<file path="src/rtl/ls193.sv">
// ls193: synchronous single-clock model of the SN74LS193 presettable 4-bit
// up/down binary counter with clear, parallel load and carry/borrow outputs.
// UP and DOWN are sampled as levels and edge-detected on clk.
// Optional feature: define LS193_SYNC_INPUT_EN to pass UP and DOWN through a
// two-flop synchronizer, reset high, before edge detection.
// Without the macro, the count latency is 1 cycle. With it, the latency is 3 cycles.
module ls193 (
  input  logic clk,
  input  logic reset,
  input  logic UP,
  input  logic DOWN,
  input  logic CLR,
  input  logic LOAD_n,
  input  logic A,
  input  logic B,
  input  logic C,
  input  logic D,
  output logic QA,
  output logic QB,
  output logic QC,
  output logic QD,
  output logic CO_n,
  output logic BO_n
);

  // Count register and the previous effective UP/DOWN levels.
  logic [3:0] q_q;
  logic [3:0] q_d;
  logic       up_prev_q;
  logic       up_prev_d;
  logic       dn_prev_q;
  logic       dn_prev_d;

  // Effective (possibly synchronised) count levels and their rising edges.
  logic       up_eff;
  logic       dn_eff;
  logic       up_edge;
  logic       dn_edge;
  logic [3:0] load_val;

`ifdef LS193_SYNC_INPUT_EN
  logic up_s1_q;
  logic up_s1_d;
  logic up_s2_q;
  logic up_s2_d;
  logic dn_s1_q;
  logic dn_s1_d;
  logic dn_s2_q;
  logic dn_s2_d;

  // Next state of the two-stage synchronizers for UP and DOWN.
  always_comb begin
    up_s1_d = UP;
    up_s2_d = up_s1_q;
    dn_s1_d = DOWN;
    dn_s2_d = dn_s1_q;
  end

  // Synchronizer stages. They reset high so that reset cannot look like a count edge.
  always_ff @(posedge clk) begin
    if (reset) begin
      up_s1_q <= 1'b1;
      up_s2_q <= 1'b1;
      dn_s1_q <= 1'b1;
      dn_s2_q <= 1'b1;
    end else begin
      up_s1_q <= up_s1_d;
      up_s2_q <= up_s2_d;
      dn_s1_q <= dn_s1_d;
      dn_s2_q <= dn_s2_d;
    end
  end

  assign up_eff = up_s2_q;
  assign dn_eff = dn_s2_q;
`else
  assign up_eff = UP;
  assign dn_eff = DOWN;
`endif

  assign load_val = {D, C, B, A};
  assign up_edge  = up_eff & ~up_prev_q;
  assign dn_edge  = dn_eff & ~dn_prev_q;

  // Next-count selection. Priority is clear, then load, then a legal up count,
  // then a legal down count. Illegal or simultaneous edges hold the count.
  always_comb begin
    q_d = q_q;
    if (CLR) begin
      q_d = 4'd0;
    end else if (!LOAD_n) begin
      q_d = load_val;
    end else if (up_edge && dn_eff && !dn_edge) begin
      q_d = q_q + 4'd1;
    end else if (dn_edge && up_eff && !up_edge) begin
      q_d = q_q - 4'd1;
    end
  end

  // Edge-detect history follows the effective levels every cycle.
  // As a result, an edge masked by clear or load is consumed and not deferred.
  always_comb begin
    up_prev_d = up_eff;
    dn_prev_d = dn_eff;
  end

  // State registers. Reset presets the history high, so that a fresh edge needs a low level first.
  always_ff @(posedge clk) begin
    if (reset) begin
      q_q       <= 4'd0;
      up_prev_q <= 1'b1;
      dn_prev_q <= 1'b1;
    end else begin
      q_q       <= q_d;
      up_prev_q <= up_prev_d;
      dn_prev_q <= dn_prev_d;
    end
  end

  assign QA   = q_q[0];
  assign QB   = q_q[1];
  assign QC   = q_q[2];
  assign QD   = q_q[3];
  assign CO_n = ~((q_q == 4'd15) & ~up_prev_q);
  assign BO_n = ~((q_q == 4'd0) & ~dn_prev_q);

endmodule

</file>
<file path="config.mk">
export PLATFORM = ihp-sg13g2
export DESIGN_NAME = ls193
export DESIGN_NICKNAME = d
export VERILOG_FILES = /design/src/rtl/ls193.sv
export SDC_FILE = /design/constraint.sdc
export NUM_CORES = 1
export LEC_CHECK = 0
export BUFFER_PORTS_ARGS = -buffer_cell sg13g2_buf_1
export CAP_MARGIN = 10
export CORE_AREA = 20 20 83 86
export DETAILED_ROUTE_END_ITERATION = 12
export DIE_AREA = 0 0 103 106
export GPL_TIMING_DRIVEN = 0
export PLACE_DENSITY_LB_ADDON = 0.15
export SLEW_MARGIN = 25
export SYNTH_ARGS = -nofsm -noshare
export SYNTH_HDL_FRONTEND = slang
export SYNTH_SLANG_ARGS = --single-unit
export TNS_END_PERCENT = 5
</file>
<file path="constraint.sdc">
create_clock -name clk -period 0.8 [get_ports clk]
set_input_delay 0.04 -clock clk [delete_from_list [all_inputs] [get_ports clk]]
set_output_delay 0.04 -clock clk [all_outputs]
set_load 0.05 [all_outputs]
</file>
==> impl_metrics.yaml, run 1 <==
run_status:
  outcome: "finished, violations left"
  violations: "negative setup slack"
power:
  finalPower_uw: 657
  p_leak_nw: 182
  ir_drop_mv: 5.52
  power_density_mw_per_mm2: 767
global_routing:
  grt_overflow: 0
  grt_pass1_wl_um: 2290
  grt_pass1_vias: 369
  antenna_found_initial: 0
  grt_max_degree: 9
  grt.total_usage_pct: 2.04
finish:
  antenna_cells: 0
  syn_to_final_growth_pct: 32.2
  fill_cells: 279
  drive_gt1_share_pct: 18.5
  nets: 77
die:
  num_rows: 16
  well_tap_count: 0
  die_w_um: 103
  io_pins: 16
  floorplan.initialDensity_pct: 17.2
  core-area_mm2: 0.00377
  die_h_um: 106
  dieArea_mm2: 0.0109
place:
  dpl.hpwl_um: 1160
  io_buffers: 15
  pre_cts_ws_ns: -0.0994
  gp_congestion: 0.490
timing:
  fin_ws_ns: -0.0852
  drv_fanout: 0
  hold_viol: 0
  fmax_mhz: 1130
  worstMarginPinSlew_ns: 0.227
  fin_skew_ns: 0.000878
  rsz0062_at_grt: "true"
  maxSlewHeadroom_pct: 91.0
  slew_viol_final: 0
  min_period_over_period_pct: 111
  period_minus_slack_ns: 0.885
  final-setup-viol-count: 4
worst_setup_path:
  required_ns: 0.84
  slowest_stage: "dfrbpq_2"
  crit_start: "q_q[0]$_SDFFE_PP0P_"
  crit_fanout: 5
  startpoint_type: "flop"
  worstRegToRegCells: 5
  r2r_end: "q_q[1]$_SDFFE_PP0P_"
  path_buf_inv: 0
  regToRegSetupSlack_ns: -0.09
  critPathTopFamily: "simple AND/OR/NAND/NOR gates"
  critPathArrivalTime_ns: 0.92
  critPathCaptureType: "flop"
  slowest_delay_ns: 0.21
  r2r-start: "q_q[0]$_SDFFE_PP0P_"
  crit_chain: "nor2b_2, a22oi_1, o21ai_1, nand3_1, and3_1"
  crit_type: "reg -> reg"
drt:
  wl_metal3_um: 642
  wl_metal4_um: 0
  drt_wl_total_um: 1370
  routedWlPerCell_um: 21.1
  wl_metal2_um: 731
  first_pass_iters: 2
  drtIter0Drc: 42
  ant_nets: 0
  drc: 0
  via_per_inst: 5.11
  vias: 332
clocking:
  cts_tree: "done"
  htree_levels: 1
  clk_latency_ns: 0.14
  clk_path_buf_depth: 2
  clk_pin_slew_ns: 0.04
  root_buffer: "buf_2"
  cts.sinks: 6
  postCtsHoldBufs: 0
  numCtsBuffers: 3
hold_path:
  min_to: "q_q[3]$_SDFFE_PP0P_"
  min-delay-start: "D"
  hold_depth: 3
  min_path_type: "in -> reg"
logic_synthesis:
  synth.distinct_cells: 19
  yosys.area_share.simple_pct: 31.7
  synth-warning-count: 1
  synth_comb_area_leader: "simple AND/OR/NAND/NOR gates"
  syn_inst: 40
  syn-mean-instance-area_um2: 16.2
  synth-xor-area-share_pct: 8.96
  synth_compound_area_share_pct: 12.9
  ys_seq_elements: 6
  synth_area_um2: 648
  ys_seq_area_share_pct: 45.4
  synth_mux_area_share_pct: 0
run:
  max-cap-violations: 0
[registers in the layout, indices dropped and copies added (netlist names)]
| name | count |
|---|---|
| dn_prev_q | 1 |
| q_q | 4 |
| up_prev_q | 1 |
[area by class of cell]
type / count / area, µm² / share of cell area, %
Tie cell: 6 / 43.5 / 5.08
Timing Repair Buffer: 17 / 138 / 16.1
Sequential cell: 6 / 301 / 35.2
Multi-Input combinational cell: 33 / 347 / 40.5
Clock buffer: 3 / 27.2 / 3.18
[cells in the mapped netlist]
master | instances | area [µm²]
dfrbpq_1 | 6 | 294
a21oi_1 | 5 | 45.4
nor2_1 | 4 | 29.0
xnor2_1 | 4 | 58.1
o21ai_1 | 3 | 27.2
or2_1 | 3 | 27.2
nand3_1 | 2 | 18.1
nand4_1 | 2 | 21.8
a22oi_1 | 1 | 10.8
and2_1 | 1 | 9.07
and3_1 | 1 | 12.7
nand2_1 | 1 | 7.26
nand2_2 | 1 | 10.9
nand2b_1 | 1 | 9.07
nand3b_1 | 1 | 12.7
nor2b_2 | 1 | 12.7
nor4_2 | 1 | 21.8
or3_1 | 1 | 12.7
tiehi | 1 | 7.26
[metrics by stage]
| step | utilization [%] | area [µm²] | hold slack, ns | setup TNS [ns] | instances |
|---|---|---|---|---|---|
| after CTS | 22.3 | 840 | 0.0834 | -0.242 | 63 |
| after detailed placement | 21.1 | 797 | 0.240 | -0.219 | 60 |
| after global placement | 21.1 | 797 | 0.236 | -0.266 | 60 |
| after global routing | 22.7 | 856 | 0.0893 | -0.646 | 65 |
| after floorplan | - | 688 | 0.111 | -0.526 | 45 |
| final | 22.7 | 856 | 0.0841 | -0.219 | 65 |
[tightest hold or removal path: stages]
cell	delay (ns)
buf_1	0.05
o21ai_1	0.08
a21oi_1	0.03
[routing by layer]
| metal | track usage, % | share of wire [%] | vias up |
|---|---|---|---|
| Metal3 | 2.90 | 47 | 0 |
| Metal4 | 0 | 0 | 0 |
| Metal1 | - | - | 192 |
| Metal5 | 0 | 0 | - |
| Metal2 | 5.70 | 53 | 140 |
[what timing repair did]
item / 4_1_cts / 5_1_grt
pin swaps: 3 / 5
setup buffers: 0 / 2
cloned: 0 / 0
setup endpoints to repair: 6 / 6
resized for setup: 5 / 1
[placed cells by master (no fill, tap or decap)]
master	Yosys	final
nand2_1	1	1
o21ai_1	3	3
or2_1	3	3
a21oi_1	5	5
nand3b_1	1	1
nor4_2	1	1
buf_1	0	15
dfrbpq_1	6	2
nor2b_2	1	1
nand2_2	1	1
a22oi_1	1	1
nand2b_1	1	1
xnor2_1	4	4
and2_1	1	1
nand3_1	2	2
tiehi	1	6
and3_1	1	1
buf_4	0	2
buf_2	0	3
nand4_1	2	2
nor2_1	4	4
or3_1	1	1
dfrbpq_2	0	4
[cells by family (layout without fill, tap and decap cells)]
logic type,Yosys count,count (layout)
AO/OA/AOI/OAI,9,9
XOR/XNOR,4,4
buffers and inverters,0,20
other,1,6
flip-flops,6,6
AND/OR/NAND/NOR,20,20
[worst max-delay path by stage]
| stage | to | cells past startpoint | slack [ns] |
|---|---|---|---|
| floorplan | CO_n | 2 | -0.15 |
| global placement | q_q[3]$_SDFFE_PP0P_ | 5 | -0.12 |
| finish | q_q[1]$_SDFFE_PP0P_ | 5 | -0.09 |
| CTS | q_q[1]$_SDFFE_PP0P_ | 5 | -0.10 |
| detailed placement | q_q[3]$_SDFFE_PP0P_ | 5 | -0.1 |
| global route | q_q[1]$_SDFFE_PP0P_ | 5 | -0.16 |
[power by group]
group,internal (mW),switching (mW),total [mW]
combinational,0.0341,0.0507,0.0848
clock,0.0736,0.0679,0.142
sequential,0.417,0.0128,0.430
No activity file was read; power rests on OpenSTA's default activity.
==> run 2: changes to the inputs <==
ABC_AREA = 1   (was default)
clock period = 1 ns   (was 0.8 ns; I/O delays follow)
==> run 2 against run 1 <==
Effect of this change:
- the run now ends clean
- cell count increased by 35%
- wire length increased by 16%
- cell area increased by 16%
- critical endpoint is now q_q[3]$_SDFFE_PP0P_
- setup slack improved by 0.15 ns
- die area unchanged
- synthesized cell count increased by 55%
- sequential share of layout area decreased by 5.2 points
- area after synthesis increased by 21%
- combinational power increased by 16%
==> impl_metrics.yaml, run 2 <==
run_status:
  outcome: "completed"
global_routing:
  grt_pass1_vias: 474
  grt_overflow: 0
  grt.total_usage_pct: 2.44
  grt_max_degree: 9
  antenna_found_initial: 0
  grt_pass1_wl_um: 2890
logic_synthesis:
  synthTopCellsByArea: "dfrbpq_1 (37%), nand2_2 (9.7%), a21oi_1 (8.1%)"
  ys_seq_area_share_pct: 37.4
  synth_top_cell_by_area: "dfrbpq_1"
  synth_area_um2: 786
  synth.distinct_cells: 16
  ys_seq_elements: 6
  synth.most_common_cell: "inv_1"
  synthDominantCellAreaShare_pct: 37.4
  synthTopCellsByCount: "inv_1 (10), nand2_1 (8), a21oi_1 (7), nand2_2 (7), dfrbpq_1 (6)"
  synthFlopType: "dfrbpq_1"
  synth-warning-count: 1
  syn-mean-instance-area_um2: 12.7
  syn_inst: 62
worst_setup_path:
  cpMostUsedCell: "nand2_2"
  startpoint_type: "flop"
  r2r_end: "q_q[3]$_SDFFE_PP0P_"
  crit_chain: "inv_4, nand2_2, nor2_2, nand2_2, nand2_2, nand2_2, nand2_2, nand2_2, nand3_1, nand2_2, a21oi_2"
  r2r-start: "up_prev_q$_SDFF_PP1_"
  required_ns: 1.03
  critPathCaptureType: "flop"
  slowest_delay_ns: 0.19
  crit_type: "reg -> reg"
  crit_fanout: 5
  worstRegToRegCells: 11
  critPathArrivalTime_ns: 0.96
  slowest_stage: "dfrbpq_2"
  regToRegSetupSlack_ns: 0.07
die:
  core-area_mm2: 0.00377
  num_rows: 16
  dieArea_mm2: 0.0109
  io_pins: 16
  floorplan.initialDensity_pct: 20.8
  die_h_um: 106
  die_w_um: 103
  well_tap_count: 0
finish:
  final_cell_mix: "buf_1 (17), inv_1 (10), nand2_2 (9), a21oi_1 (7)"
  multi_input_area_um2: 426
  top_register: "q_q"
  final_area_um2: 992
  reg.largest.list: "q_q (4), dn_prev_q (1), up_prev_q (1)"
  drive_gt1_share_pct: 21.6
  layout_commonest_cell: "buf_1"
  largest_reg_flops: 4
  antenna_cells: 0
  final_cells: 88
  fill_cells: 285
  syn_to_final_growth_pct: 26.3
  regArea_um2: 298
  nets: 100
place:
  place_inst: 82
  gp_congestion: 0.466
  dpl.hpwl_um: 1380
  pre_cts_ws_ns: 0.0464
  post_dp_cell_area_um2: 931
  io_buffers: 15
clocking:
  clk_pin_slew_ns: 0.04
  postCtsHoldBufs: 0
  cts_tree: "done"
  cts.sinks: 6
  root_buffer: "buf_2"
  numCtsBuffers: 3
  clk_path_buf_depth: 2
  clk_latency_ns: 0.15
  htree_levels: 1
drt:
  drt_wl_total_um: 1590
  drtIter0Drc: 13
  first_pass_iters: 3
  vias: 402
  via_per_inst: 4.57
  ant_nets: 0
  routedWlPerCell_um: 18.1
  drc: 0
timing:
  worstMarginPinSlew_ns: 0.257
  min_period_over_period_pct: 93.1
  slew_viol_final: 0
  fin_ws_ns: 0.0688
  fin_skew_ns: 0.00565
  maxSlewHeadroom_pct: 89.7
  drv_fanout: 0
  final-setup-viol-count: 0
  fmax_mhz: 1070
  period_minus_slack_ns: 0.931
  rsz0062_at_grt: "true"
  hold_viol: 0
hold_path:
  min_to: "up_prev_q$_SDFF_PP1_"
  min-delay-start: "UP"
  hold_depth: 2
  min_path_type: "in -> reg"
power:
  ir_drop_mv: 4.97
  p_leak_nw: 173
  power_density_mw_per_mm2: 561
run:
  max-cap-violations: 0
[run 2: logic make-up (layout without fill, tap and decap cells)]
family / after synthesis / count (layout) / share of synthesized area [%]
buffers and inverters: 11 / 32 / 8.31
AO/OA/AOI/OAI: 12 / 12 / 14.5
XOR/XNOR: 3 / 3 / 5.54
flip-flops: 6 / 6 / 37.4
other: 1 / 6 / 0.924
AND/OR/NAND/NOR: 29 / 29 / 33.3
[run 2: area by class of cell]
cell class	count	share of cell area (%)
multi-input cells	44	43.0
clock buffers	3	2.74
tie cells	6	4.39
inverters	11	6.58
flip-flops and latches	6	30.0
repair buffers	18	13.3
[run 2: per-layer routing]
layer   GRT usage [%]  wire length [µm]  share of wire [%]
Metal2           7.36              1020                 64
Metal3           3.06               565                 35
Metal4              0                 3               0.19
Metal5              0                 0                  0
[run 2: what timing repair did]
| action | in CTS | in global routing |
|---|---|---|
| endpoints found under the setup margin | 0 | 4 |
| hold endpoints to repair | 0 | 0 |
| gates resized for setup | 0 | 5 |
| setup buffers | 0 | 3 |
[run 2: through the flow]
step | utilization, % | hold WS (ns) | total power, mW | setup TNS [ns]
finish | 26.3 | 0.0806 | 0.557 | 0
global route | 26.3 | 0.0796 | 0.589 | -0.0659
CTS | 25.4 | 0.0791 | 0.558 | 0
detailed placement | 24.7 | 0.236 | 0.438 | 0
global placement | 24.7 | 0.231 | 0.438 | 0
floorplan | - | 0.147 | 0.411 | 0
[run 2: report_power, final]
| group | switching [mW] | internal, mW |
|---|---|---|
| registers | 0.00714 | 0.333 |
| clock network | 0.0584 | 0.0590 |
| logic | 0.0646 | 0.0340 |
[run 2: critical path, delay by kind of cell, from the launching register on]
family                 cells  cell delay (ns)
buffers and inverters      1             0.03
AO/OA/AOI/OAI              1             0.06
AND/OR/NAND/NOR            9             0.55
flip-flops                 1             0.19
[run 2: how the worst max path moves through the flow]
stage / end / cells past startpoint / slack [ns] / startpoint
after global routing: q_q[3]$_SDFFE_PP0P_ / 11 / -0.04 / up_prev_q$_SDFF_PP1_
after global placement: q_q[3]$_SDFFE_PP0P_ / 7 / 0.03 / dn_prev_q$_SDFF_PP1_
after detailed placement: q_q[3]$_SDFFE_PP0P_ / 7 / 0.05 / dn_prev_q$_SDFF_PP1_
final: q_q[3]$_SDFFE_PP0P_ / 11 / 0.07 / up_prev_q$_SDFF_PP1_
after CTS: q_q[3]$_SDFFE_PP0P_ / 7 / 0.03 / dn_prev_q$_SDFF_PP1_
after floorplan: q_q[3]$_SDFFE_PP0P_ / 9 / 0.02 / q_q[0]$_SDFFE_PP0P_
==> run 3: changes to the inputs <==
ABC_AREA = default   (was 1)
REMOVE_ABC_BUFFERS = 1   (was default)
==> run 3 against run 2 <==
Effect of this change:
- clock skew is 0.0041 ns lower
- global-route usage is 0.39 points lower
- clock power is 6% lower
- maximum frequency is 4.6% higher
- first-iteration DRC count is 54% higher
- cell area is 17% lower
- combinational power is 35% lower
- non-clock buffer count is 3 lower
- via count is 22% lower
- critical path depth is 6 lower
- register-to-register slack better by 0.04 ns
- cell count is 28% lower
- critical path type unchanged
- largest power group unchanged
- highest routed layer is now Metal3
==> impl_metrics.yaml, run 3 (synthesis gave the netlist of run 1 again) <==
run_status:
  outcome: "completed"
clocking:
  clk_latency_ns: 0.14
  numCtsBuffers: 3
  postCtsHoldBufs: 0
  cts.sinks: 6
  htree_levels: 1
  clk_path_buf_depth: 2
  clk_pin_slew_ns: 0.04
  root_buffer: "buf_2"
  cts_tree: "done"
global_routing:
  grt_pass1_vias: 382
  grt_max_degree: 9
  grt_pass1_wl_um: 2270
  grt_overflow: 0
  antenna_found_initial: 0
  grt.total_usage_pct: 2.04
drt:
  vias: 312
  drc: 0
  first_pass_iters: 3
  routedWlPerCell_um: 21.5
  via_per_inst: 4.95
  ant_nets: 0
  drtIter0Drc: 20
  drt_wl_total_um: 1360
timing:
  maxSlewHeadroom_pct: 90.8
  worstMarginPinSlew_ns: 0.231
  drv_fanout: 0
  fin_skew_ns: 0.00159
  period_minus_slack_ns: 0.890
  fmax_mhz: 1120
  slew_viol_final: 0
  final-setup-viol-count: 0
  rsz0062_at_grt: "false"
  hold_viol: 0
  min_period_over_period_pct: 89.0
power:
  finalPower_uw: 517
  p_leak_nw: 183
  power_density_mw_per_mm2: 624
  ir_drop_mv: 1.82
finish:
  largest_reg_flops: 4
  fill_cells: 282
  nets: 75
  syn_to_final_growth_pct: 27.7
  top_register: "q_q"
  layout_commonest_cell: "buf_1"
  post-route-util_pct: 21.9
  final_cell_mix: "buf_1 (15), tiehi (6), dfrbpq_1 (5)"
  drive_gt1_share_pct: 12.7
  antenna_cells: 0
  reg.largest.list: "q_q (4), dn_prev_q (1), up_prev_q (1)"
worst_setup_path:
  worstRegToRegCells: 5
  critPathArrivalTime_ns: 0.91
  required_ns: 1.02
  regToRegSetupSlack_ns: 0.11
  startpoint_type: "flop"
  crit_fanout: 5
  crit_start: "q_q[0]$_SDFFE_PP0P_"
  r2r_end: "q_q[3]$_SDFFE_PP0P_"
  critPathCaptureType: "flop"
  r2r-start: "q_q[0]$_SDFFE_PP0P_"
  crit_type: "reg -> reg"
  crit_end: "q_q[3]$_SDFFE_PP0P_"
die:
  well_tap_count: 0
  dieArea_mm2: 0.0109
  core-area_mm2: 0.00377
  num_rows: 16
  die_w_um: 103
  io_pins: 16
  die_h_um: 106
  floorplan.initialDensity_pct: 17.2
place:
  dpl.hpwl_um: 1150
  io_buffers: 15
  gp_congestion: 0.476
hold_path:
  min_path_type: "in -> reg"
run:
  max-cap-violations: 0
-- run 3: cell count changes in the layout (fill, tap and decap cells not counted), moves of 2 or more --
cell | before | now
nand2_1 | 6 | 1
inv_1 | 10 | 0
or2_1 | 0 | 3
nand3_1 | 4 | 2
buf_1 | 17 | 15
nand4_1 | 0 | 2
nand2_2 | 9 | 1
xnor2_1 | 0 | 4
xor2_1 | 3 | 0
a21oi_1 | 7 | 4
-- run 3: area by class of cell --
type                            instances  area (µm²)  share of cell area, %
Sequential cell                         6         296                   35.7
Multi-Input combinational cell         33         352                   42.5
Clock buffer                            3        27.2                   3.29
Timing Repair Buffer                   15         109                   13.2
Tie cell                                6        43.5                   5.26
-- run 3: how the worst min path moves through the flow --
| stage | start | to | depth (start not counted) |
|---|---|---|---|
| 2_1_floorplan | LOAD_n | q_q[2]$_SDFFE_PP0P_ | 1 |
| 3_3_place_gp | DOWN | dn_prev_q$_SDFF_PP1_ | 2 |
| 3_5_place_dp | DOWN | dn_prev_q$_SDFF_PP1_ | 2 |
| 4_1_cts | DOWN | dn_prev_q$_SDFF_PP1_ | 2 |
| 5_1_grt | DOWN | dn_prev_q$_SDFF_PP1_ | 2 |
| 6_report | UP | up_prev_q$_SDFF_PP1_ | 2 |
-- run 3: routing by layer --
layer,share of wire [%],GRT usage (%),routed length (µm),up-vias
Metal5,0,0,0,-
Metal4,0,0,0,0
Metal3,45,2.63,606,0
Metal2,55,6.07,749,125
Metal1,-,-,-,187
-- run 3: what timing repair did --
item | CTS | global route
setup buffers | 0 | 0
gates resized for setup | 0 | 2
endpoints found under the setup margin | 0 | 4
-- run 3: power breakdown --
group	total, mW	switching, mW	internal (mW)
clock network	0.111	0.0517	0.0588
logic	0.0640	0.0398	0.0242
registers	0.342	0.0104	0.331
-- run 3: worst max-delay path, stage by stage (launching register included) --
cell and delay [ns]:
dfrbpq_2 0.21, nor2b_2 0.15, nand4_1 0.15, a21oi_2 0.09
xnor2_1 0.10, a21oi_1 0.07
-- run 3: per-stage QoR --
| stage | area (µm²) | hold WS [ns] | setup TNS, ns | instances | setup WS, ns |
|---|---|---|---|---|---|
| floorplan | 684 | 0.121 | -0.185 | 45 | -0.0769 |
| global placement | 793 | 0.245 | 0 | 60 | 0.0317 |
| detailed placement | 793 | 0.248 | 0 | 60 | 0.0519 |
| CTS | 820 | 0.0974 | 0 | 63 | 0.0401 |
| global route | 827 | 0.0932 | 0 | 63 | 0.00954 |
| finish | 827 | 0.100 | 0 | 63 | 0.110 |
